### config.mk
export PLATFORM = ihp-sg13g2
export DESIGN_NAME = i2c_timer
export DESIGN_NICKNAME = d
export VERILOG_FILES = /design/src/rtl/i2c_timer.sv
export SDC_FILE = /design/constraint.sdc
export NUM_CORES = 1
export LEC_CHECK = 0
export BUFFER_PORTS_ARGS = -buffer_cell sg13g2_buf_4
export CAP_MARGIN = 20
export CORE_AREA = 18 18 81 84
export CTS_BUF_LIST = sg13g2_buf_4
export DETAILED_ROUTE_END_ITERATION = 16
export DIE_AREA = 0 0 99 102
export HOLD_SLACK_MARGIN = 0.05
export MAX_ROUTING_LAYER = Metal4
export PLACE_DENSITY = 0.49
export SKIP_CTS_REPAIR_TIMING = 1
export SLEW_MARGIN = 20
export SYNTH_ARGS = -nofsm -noshare
export SYNTH_HDL_FRONTEND = slang
export SYNTH_SLANG_ARGS = --single-unit
export TNS_END_PERCENT = 30
### constraint.sdc
create_clock -name clk -period 1 [get_ports clk]
set_input_delay 0.1 -clock clk [delete_from_list [all_inputs] [get_ports clk]]
set_output_delay 0.1 -clock clk [all_outputs]
set_load 0.005 [all_outputs]
### src/rtl/i2c_timer.sv
// I2C slave bus-phase timer: follows SCL edges between START and STOP and
// emits registered single-cycle strobes for data-bit shift, byte end and the ACK slot.
module i2c_timer #(
    parameter int DATA_BITS = 8
) (
    input  logic       clk,
    input  logic       n_rst,
    input  logic       rising_edge_found,
    input  logic       falling_edge_found,
    input  logic       start_found,
    input  logic       stop_found,
    output logic       shift_strobe,
    output logic       byte_received,
    output logic       ack_prep,
    output logic       check_ack,
    output logic       ack_done,
    output logic [3:0] bit_count,
    output logic [2:0] dbg_state
);

    typedef enum logic [2:0] {
        S_IDLE          = 3'd0,
        S_DATA          = 3'd1,
        S_ACK_PREP_WAIT = 3'd2,
        S_CHECK_WAIT    = 3'd3,
        S_DONE_WAIT     = 3'd4
    } state_t;

    localparam logic [3:0] LP_DATA_BITS = 4'(DATA_BITS);

    state_t     r_state;
    state_t     w_next_state;
    logic [3:0] r_bit_count;
    logic [3:0] w_next_count;
    logic [3:0] w_count_inc;
    logic       r_shift;
    logic       r_byte;
    logic       r_prep;
    logic       r_check;
    logic       r_done;
    logic       w_shift;
    logic       w_byte;
    logic       w_prep;
    logic       w_check;
    logic       w_done;

    assign w_count_inc = r_bit_count + 4'd1;

    // STOP beats START beats edges; a rise hides a simultaneous fall.
    always_comb begin
        w_next_state = r_state;
        w_next_count = r_bit_count;
        w_shift      = 1'b0;
        w_byte       = 1'b0;
        w_prep       = 1'b0;
        w_check      = 1'b0;
        w_done       = 1'b0;
        if (stop_found) begin
            w_next_state = S_IDLE;
            w_next_count = 4'd0;
        end else if (start_found) begin
            w_next_state = S_DATA;
            w_next_count = 4'd0;
        end else begin
            case (r_state)
                S_DATA: begin
                    if (rising_edge_found) begin
                        w_shift      = 1'b1;
                        w_next_count = w_count_inc;
                        if (w_count_inc == LP_DATA_BITS) begin
                            w_byte       = 1'b1;
                            w_next_state = S_ACK_PREP_WAIT;
                        end
                    end
                end
                S_ACK_PREP_WAIT: begin
                    if (!rising_edge_found && falling_edge_found) begin
                        w_prep       = 1'b1;
                        w_next_state = S_CHECK_WAIT;
                    end
                end
                S_CHECK_WAIT: begin
                    if (rising_edge_found) begin
                        w_check      = 1'b1;
                        w_next_state = S_DONE_WAIT;
                    end
                end
                S_DONE_WAIT: begin
                    if (!rising_edge_found && falling_edge_found) begin
                        w_done       = 1'b1;
                        w_next_count = 4'd0;
                        w_next_state = S_DATA;
                    end
                end
                default: begin
                    w_next_state = r_state;
                end
            endcase
        end
    end

    always_ff @(posedge clk or negedge n_rst) begin
        if (!n_rst) begin
            r_state     <= S_IDLE;
            r_bit_count <= 4'd0;
            r_shift     <= 1'b0;
            r_byte      <= 1'b0;
            r_prep      <= 1'b0;
            r_check     <= 1'b0;
            r_done      <= 1'b0;
        end else begin
            r_state     <= w_next_state;
            r_bit_count <= w_next_count;
            r_shift     <= w_shift;
            r_byte      <= w_byte;
            r_prep      <= w_prep;
            r_check     <= w_check;
            r_done      <= w_done;
        end
    end

    assign shift_strobe  = r_shift;
    assign byte_received = r_byte;
    assign ack_prep      = r_prep;
    assign check_ack     = r_check;
    assign ack_done      = r_done;
    assign bit_count     = r_bit_count;
    assign dbg_state     = r_state;

endmodule

* After elaboration in Yosys (flattened, before gate mapping) *
Index checks and enable logic that the tools add are counted.

storage, ports and cells
  bits in registers = 12
  bits of input ports = 6
  output and inout port bits = 12
  word-level logic and storage cells = 56

cells by class
  $add $sub $neg = 1
  equal/unequal tests = 10
  multiplexer cells = 32
  reductions and logical operators = 6

operators by type and width
  operator                                       count
  two-way mux 3 bit                              7
  != test 4 bit, second input constant           5
  two-way mux 1 bit                              19
  two-way mux 4 bit                              4
  one-hot mux 3 bit (4 select lines)             1
  one-hot mux 4 bit (2 select lines)             1
  == test 3 x 2 -> 1 bit, second input constant  2
  AND reduction 6 bit                            1
  nonzero test 6 bit                             1
  adder 4 x 1 -> 4 bit, second input constant    1
  == test 4 bit, second input constant           1
  nonzero test 4 bit                             1
  == test 3 x 1 -> 1 bit, second input constant  1
  == test 3 bit, second input constant           1
  AND reduction 3 bit                            1
  logical AND 1 bit                              1
  zero test 1 bit                                1

* Longest topological paths before layout *
Gate-level depths: netlist (run 1).

  depth after elaboration = 7
  gate-level depth with buffers = 5
  depth with buffers taken out = 4

* Least setup slack after synthesis (run 1) *
Ideal clock, no wire load.

  kind = flip-flop to flip-flop
  start = register r_state[2], in the netlist dbg_state[2]
  end = register r_bit_count[3], in the netlist bit_count[3]
  setup time = 0.117 ns
  arrival = 0.756 ns
  required time = 0.883 ns
  setup slack = 0.127 ns
  cell stages (with the launch flop) = 6
  path buffers = 1
  clock period less this slack = 0.873 ns
  cell sequence = dfrbpq_1 nand3b_1 buf_4 or4_1 o21ai_1 a21o_1

between the ends
  word-level cells in the longest chain between the ends = 4
  elaborated cells between the ends (all ways) = 9
  classes of those cells = eq/ne (4); mux (3); reduce/logical (2)

ends and longest elaborated chain
  what                                                     line  RTL
  from (decl)                                              31    state_t r_state;
  from (signal assigned)                                   112   r_state <= w_next_state;
  == test 3 bit or == test 3 x 1 -> 1 bit (tied branches)  65    case (r_state)
  one-hot mux 4 bit (2 select lines)                       65
  two-way mux 4 bit                                        61    end else if (start_found) begin
  two-way mux 4 bit                                        58    if (stop_found) begin
  to (signal assigned)                                     113   r_bit_count <= w_next_count;
  to (decl)                                                33    logic [3:0] r_bit_count;

Parallel ways exist; a longest one is shown, timed or not.
A chain may end at the register's enable or synchronous reset.

* Worst setup path after layout (run 1) *
Same ends and word-level chain as after synthesis.

==> results.cfg, run 1 <==
[routing]
viasPerCell = 5.70
wirelength_um = 1960
firstDrtPassIters = 3
vias = 502
initialDrtViolationCount = 33
drt-wirelength-per-cell_um = 22.3
antenna_violating_nets_post_route = 0
drc = 0

[yosys]
ys_types = 22
yosysSeqAreaShare_pct = 53.8
syn_inst = 62
syn_area_per_cell_um2 = 17.6
yosysWarnings = 1
ys_ff_latch = 12
postSynthNetCount = 68
syn_area_um2 = 1090

[timing]
fin_ws_ps = 101
setup_tns_ps = 0
setup_viol = 0
slew_violations = 0
min_period_over_period_pct = 89.9
period_needed_ps = 899
tightest_slew_ps = 185
hold_slack_ps = 79.2
hold_viol_final = 0
drv_fanout = 0
clock-skew-final_ps = 1.79
slew_headroom_pct = 92.6
max_freq_mhz = 1110
rsz0062_at_grt = false

[grt]
grt_util_metal4_pct = 0
grt-ovfl-total = 0
metal3_usage_pct = 4.31
grt_start_max_net_pins = 9
grt.metal2_usage_pct = 8.70
grt_pass1_vias = 539
grt_antenna_before_repair = 0
busiest_layer = Metal2
grt_usage_pct = 4.33
grt_first_pass_wirelength_um = 3370

[place]
numPortBuffers = 17
post-place-ws_ps = 92.4
place_area_um2 = 1370
gp_congestion = 0.557
dpl.hpwl_um = 1620
dp.cells = 85

[finish]
final_area_um2 = 1410
stdcell_count = 88
area_delta_synth_final_pct = 29.4
n_antenna_cell = 0
num-fill-cells = 264
final_cell_mix = 20 x buf_4, 12 x dfrbpq_1, 7 x buf_1
drive_above_1_share_pct = 29.5
layout_commonest_cell = buf_4
nets = 96
final_util_pct = 35.2

[critical_path]
crit_required_ps = 1060
cp-end-kind = flip-flop
worstRegToRegCells = 5
crit_path_start_kind = flip-flop
arrival_ps = 960
slowest_delay_ps = 220
worst-setup-path-type = reg2reg
cp_cell_sequence = nand3b_1 -> buf_2 -> or4_1 -> o21ai_1 -> a21o_1
crit_fanout = 7
critPathSlowestCell = or4_1
path_depth = 5
path_buf_inv = 1
cp_top_family = simple AND/OR/NAND/NOR gates

[status]
status = finished, final reports clean

[cts]
cts-root-buf = buf_4
clock_path_buffers = 2
htree_levels = 1
cts_sinks = 12
clk_pin_slew_ps = 40
clock_latency_ps = 170
cts_tree = built
cts_made_buffers = 3

[floorplanning]
design.die.area_um2 = 10100
start_util_pct = 27.2
core_area_um2 = 4010
tap_cells = 0
die_x_um = 99
io_pins = 18
die_h_um = 102
rows = 17

[power]
swShare_pct = 13.8
total_power_uw = 917
powerDensity_nw_per_um2 = 649
seq_power_share_pct = 71.4
p_sw_uw = 127
vdd_drop_max_mv = 2.01
power.internal_uw = 790
power_frac_comb_pct = 6.0
cellLeakagePower_nw = 168
p_clk_share_pct = 22.6

[min_path]
hp-class = in2reg
min_path_cells = 2

[run]
cap_viol_max_count = 0
## layout make-up
cell class,instances,area [um^2],share of cell area [%]
Inverter,3,16.3,1.16
Clock buffer,3,43.5,3.08
Timing Repair Buffer,25,307,21.7
Multi-Input combinational cell,45,459,32.5
Sequential cell,12,588,41.6
## power groups by stage
stage                     clock (mW)  sequential, mW  combinational, mW
after detailed placement           0           0.663             0.0552
after floorplan                    0           0.665             0.0211
after CTS                      0.214           0.654             0.0558
after global placement             0           0.663             0.0555
after global routing           0.239           0.654             0.0614
final                          0.207           0.655             0.0554
## metal layers
| metal | vias up | wire [um] |
|---|---|---|
| Metal1 | 277 | - |
| Metal2 | 221 | 1140 |
| Metal3 | 4 | 817 |
| Metal4 | 0 | 7 |
| Metal5 | - | 0 |
## cell usage after synthesis (all sizes together)
| master | number | area share, % |
|---|---|---|
| nor4 | 2 | 2.0 |
| mux2 | 1 | 1.7 |
| dfrbpq | 12 | 54 |
| nand2b | 3 | 2.5 |
| xnor2 | 1 | 1.3 |
| and2 | 1 | 0.83 |
| a21oi | 4 | 3.3 |
| o21ai | 6 | 5.0 |
| nand2 | 5 | 3.3 |
| nand3 | 1 | 0.83 |
| or4 | 3 | 4.0 |
| or3 | 1 | 1.3 |
| or2 | 3 | 2.7 |
| inv | 3 | 1.5 |
| buf | 2 | 2.7 |
| nor3 | 4 | 4.0 |
| nand3b | 1 | 1.2 |
| nor2 | 6 | 4.7 |
| a21o | 3 | 3.5 |
## registers in the layout, indices dropped and copies added (netlist names)
register / flops
dbg_state: 3
ack_prep: 1
byte_received: 1
shift_strobe: 1
check_ack: 1
ack_done: 1
bit_count: 4
## path summary, 6_finish.rpt
| check | startpoint | endpoint | slack, ps |
|---|---|---|---|
| worst max register to register | dbg_state[2] | bit_count[3] | 100 |
| min in group asynchronous | n_rst | dbg_state[2] | 140 |
| max in group asynchronous | n_rst | bit_count[0] | 650 |
| worst max-delay path | dbg_state[2] | bit_count[3] | 100 |
| worst min-delay path | stop_found | dbg_state[0] | 80 |
| worst min register to register | bit_count[2] | bit_count[2] | 360 |
## kinds of logic (layout without fill, tap and decap cells)
logic type | Yosys count | in the layout | share of synthesized area [%]
AO/OA/AOI/OAI | 13 | 13 | 11.8
XOR/XNOR | 1 | 1 | 1.33
buffers and inverters | 5 | 31 | 4.15
flip-flops | 12 | 12 | 53.8
multiplexers | 1 | 1 | 1.66
AND/OR/NAND/NOR | 30 | 30 | 27.2
No activity file was read; power rests on OpenSTA's default activity.
==> run 2, diff against run 1 <==
- CORE_AREA: 18 18 81 84 -> 24 24 87 90
- DIE_AREA: 0 0 99 102 -> 0 0 111 114
==> results.cfg, run 2 (synthesis results as in run 1) <==
[floorplanning]
design.die.area_um2 = 12700
die_h_um = 114
tap_cells = 0
start_util_pct = 28.7
die_x_um = 111
core_area_um2 = 3800
rows = 16
io_pins = 18

[critical_path]
crit_path_start_kind = flip-flop
path_buf_inv = 1
worst-setup-path-type = reg2reg
crit_required_ps = 1060
cp-end-kind = flip-flop
critPathSlowestCell = dfrbpq_1
slowest_delay_ps = 190
arrival_ps = 980
cp_top_family = simple AND/OR/NAND/NOR gates
crit_fanout = 5
cp_cell_sequence = nand3b_1 -> buf_1 -> or4_1 -> o21ai_1 -> a21o_1

[timing]
drv_fanout = 0
slew_headroom_pct = 92.1
max_freq_mhz = 1080
hold_viol_final = 0
setup_tns_ps = 0
tightest_slew_ps = 199
min_period_over_period_pct = 92.4
clock-skew-final_ps = 1.12
slew_violations = 0
setup_viol = 0
hold_slack_ps = 76.4
rsz0062_at_grt = false
period_needed_ps = 924

[cts]
htree_levels = 1
cts_tree = built
clk_pin_slew_ps = 40
clock_path_buffers = 2
cts-root-buf = buf_4
cts_made_buffers = 3
clock_latency_ps = 170
cts_sinks = 12

[power]
power.internal_uw = 789
swShare_pct = 13.8
power_frac_comb_pct = 5.9
cellLeakagePower_nw = 156
p_sw_uw = 126
p_clk_share_pct = 22.5
vdd_drop_max_mv = 3.65
seq_power_share_pct = 71.6
powerDensity_nw_per_um2 = 652

[routing]
viasPerCell = 5.67
initialDrtViolationCount = 37
drt-wirelength-per-cell_um = 23.3
vias = 493
wirelength_um = 2030
antenna_violating_nets_post_route = 0
drc = 0
firstDrtPassIters = 4

[finish]
nets = 95
final_area_um2 = 1400
drive_above_1_share_pct = 28.7
area_delta_synth_final_pct = 28.6
layout_commonest_cell = buf_4
stdcell_count = 87
largest_register_ffs = 4
num-fill-cells = 250
n_antenna_cell = 0
final_cell_mix = 20 x buf_4, 12 x dfrbpq_1, 7 x buf_1

[grt]
grt_antenna_before_repair = 0
grt_first_pass_wirelength_um = 3150
grt_start_max_net_pins = 8
grt-ovfl-total = 0
grt_usage_pct = 3.34
grt_pass1_vias = 497

[place]
gp_congestion = 0.612
numPortBuffers = 17
place_area_um2 = 1350
dp.cells = 83
dpl.hpwl_um = 1640

[run]
cap_viol_max_count = 0

[min_path]
hp-class = in2reg

[status]
status = finished, final reports clean
-- run 2: per-layer routing --
layer / up-vias / wire [um] / track usage [%]
Metal5: - / 0 / -
Metal4: 0 / 34 / 0
Metal3: 4 / 816 / 3.47
Metal2: 214 / 1180 / 6.52
Metal1: 275 / - / -
-- run 2: power groups by stage --
stage	clock network, mW	registers (mW)	logic [mW]
2_1_floorplan	0	0.665	0.0211
3_3_place_gp	0	0.663	0.0548
3_5_place_dp	0	0.663	0.0544
4_1_cts	0.212	0.655	0.0546
5_1_grt	0.229	0.655	0.0604
6_report	0.206	0.655	0.0543
-- run 2: path summary, 6_finish.rpt --
| check | from | endpoint | slack [ps] | depth (start not counted) |
|---|---|---|---|---|
| worst max register to register | dbg_state[2] | bit_count[1] | 80 | 5 |
| worst min register to register | bit_count[2] | bit_count[2] | 360 | 1 |
| worst min-delay path | stop_found | dbg_state[0] | 80 | 2 |
| worst max-delay path | dbg_state[2] | bit_count[1] | 80 | 5 |
| min in group asynchronous | n_rst | dbg_state[0] | 130 | 1 |
| max in group asynchronous | n_rst | shift_strobe | 610 | 2 |
-- run 2: layout make-up --
class / count / area, um^2 / share of cell area [%]
sequential: 12 / 588 / 41.9
multi-input combinational: 45 / 459 / 32.7
timing repair buffer: 24 / 298 / 21.2
clock buffer: 3 / 43.5 / 3.10
inverter: 3 / 16.3 / 1.16
-- run 2: stage by stage --
stage          power, mW  worst slack, ps  utilization (%)
2_1_floorplan      0.686              127                -
3_3_place_gp       0.718              111             35.6
3_5_place_dp       0.718             62.1             35.6
4_1_cts            0.921             57.5             36.7
5_1_grt            0.944             22.4             36.9
6_report           0.915             76.5             36.9
-- run 2: worst register-to-register path, stage delays in order (launching register included) --
cell	delay, ps
dfrbpq_1	190
nand3b_1	190
buf_1	120
or4_1	180
o21ai_1	40
a21o_1	80
==> run 3, diff against run 2 <==
- CTS_BUF_LIST: sg13g2_buf_4 -> sg13g2_buf_16
==> results.cfg, run 3 (synthesis results as in run 1) <==
[status]
status = finished, final reports clean

[timing]
rsz0062_at_grt = false
drv_fanout = 0
min_period_over_period_pct = 91.3
setup_viol = 0
clock-skew-final_ps = 0.182
slew_violations = 0
tightest_slew_ps = 202
slew_headroom_pct = 92.0
max_freq_mhz = 1100
hold_slack_ps = 131
setup_tns_ps = 0
period_needed_ps = 913
hold_viol_final = 0

[grt]
grt_pass1_vias = 498
grt_antenna_before_repair = 0
grt-ovfl-total = 0
grt_start_max_net_pins = 8
grt_first_pass_wirelength_um = 3110
grt_usage_pct = 3.27

[floorplanning]
tap_cells = 0
start_util_pct = 28.7
die_h_um = 114
rows = 16
core_area_um2 = 3800
io_pins = 18
design.die.area_um2 = 12700
die_x_um = 111

[routing]
antenna_violating_nets_post_route = 0
initialDrtViolationCount = 22
vias = 486
firstDrtPassIters = 4
viasPerCell = 5.59
wirelength_um = 2010
drc = 0
drt-wirelength-per-cell_um = 23.1

[min_path]
hp-class = in2reg

[run]
cap_viol_max_count = 0

[cts]
clk_pin_slew_ps = 20
htree_levels = 1
cts-root-buf = buf_16
clock_latency_ps = 120
cts_sinks = 12
cts_made_buffers = 3
cts_tree = built
clock_path_buffers = 2

[power]
seq_power_share_pct = 51.4
p_clk_share_pct = 44.4
total_power_mw = 1.28
vdd_drop_max_mv = 5.81
cellLeakagePower_nw = 153
p_sw_uw = 164
powerDensity_nw_per_um2 = 857
power.internal_mw = 1.12
power_frac_comb_pct = 4.2
swShare_pct = 12.8

[critical_path]
crit_required_ps = 1000
cp-end-kind = flip-flop
worst-setup-path-type = reg2reg
ff2ff_setup_slack_ps = 90
arrival_ps = 920
crit_path_start_kind = flip-flop
crit_fanout = 5

[finish]
area_delta_synth_final_pct = 37.0
num-fill-cells = 243
n_antenna_cell = 0
nets = 95
layout_commonest_cell = buf_4
largest_register_ffs = 4
drive_above_1_share_pct = 28.7
final_cell_mix = 17 x buf_4, 12 x dfrbpq_1, 7 x buf_1
final_area_um2 = 1500

[place]
place_area_um2 = 1350
gp_congestion = 0.612
numPortBuffers = 17
dpl.hpwl_um = 1640
[run 3: critical path, cell delays in order (launching register included)]
cell	delay, ps
dfrbpq_1	180
nand3b_1	190
buf_1	120
or4_1	180
o21ai_1	40
a21o_1	80
[run 3: path summary, 6_finish.rpt]
path / startpoint / endpoint / depth (start not counted)
max: dbg_state[2] / bit_count[1] / 5
min reg2reg: bit_count[2] / bit_count[2] / 1
max reg2reg: dbg_state[2] / bit_count[1] / 5
max in group asynchronous: n_rst / ack_prep / 2
min in group asynchronous: n_rst / dbg_state[0] / 1
min: stop_found / dbg_state[0] / 2
[run 3: final cells by class]
class,count,area (um^2),share of cell area [%]
Sequential cell,12,588,39.3
Multi-Input combinational cell,45,459,30.7
Timing Repair Buffer,24,298,19.9
Clock buffer,3,136,9.09
Inverter,3,16.3,1.09
[run 3: power groups by stage]
stage | logic, mW | clock network (mW) | registers [mW]
2_1_floorplan | 0.0211 | 0 | 0.665
3_3_place_gp | 0.0548 | 0 | 0.663
3_5_place_dp | 0.0544 | 0 | 0.663
4_1_cts | 0.0546 | 0.580 | 0.659
5_1_grt | 0.0604 | 0.595 | 0.659
6_report | 0.0541 | 0.570 | 0.659
[run 3: per-layer routing]
metal   routed length, um  vias up  track usage (%)  share of wire, %
Metal1                  -      276                -                 -
Metal2               1190      208             6.29                59
Metal3                814        2             3.47                40
Metal4                  3        0                0              0.15
Metal5                  0        -                -                 0
[run 3: per-stage QoR]
step / setup slack (ps) / cells / utilization, %
after detailed placement: 62.1 / 83 / 35.6
after floorplan: 127 / 62 / -
after CTS: 65.4 / 86 / 39.2
after global routing: 31.7 / 87 / 39.4
after global placement: 111 / 83 / 35.6
final: 87.4 / 87 / 39.4
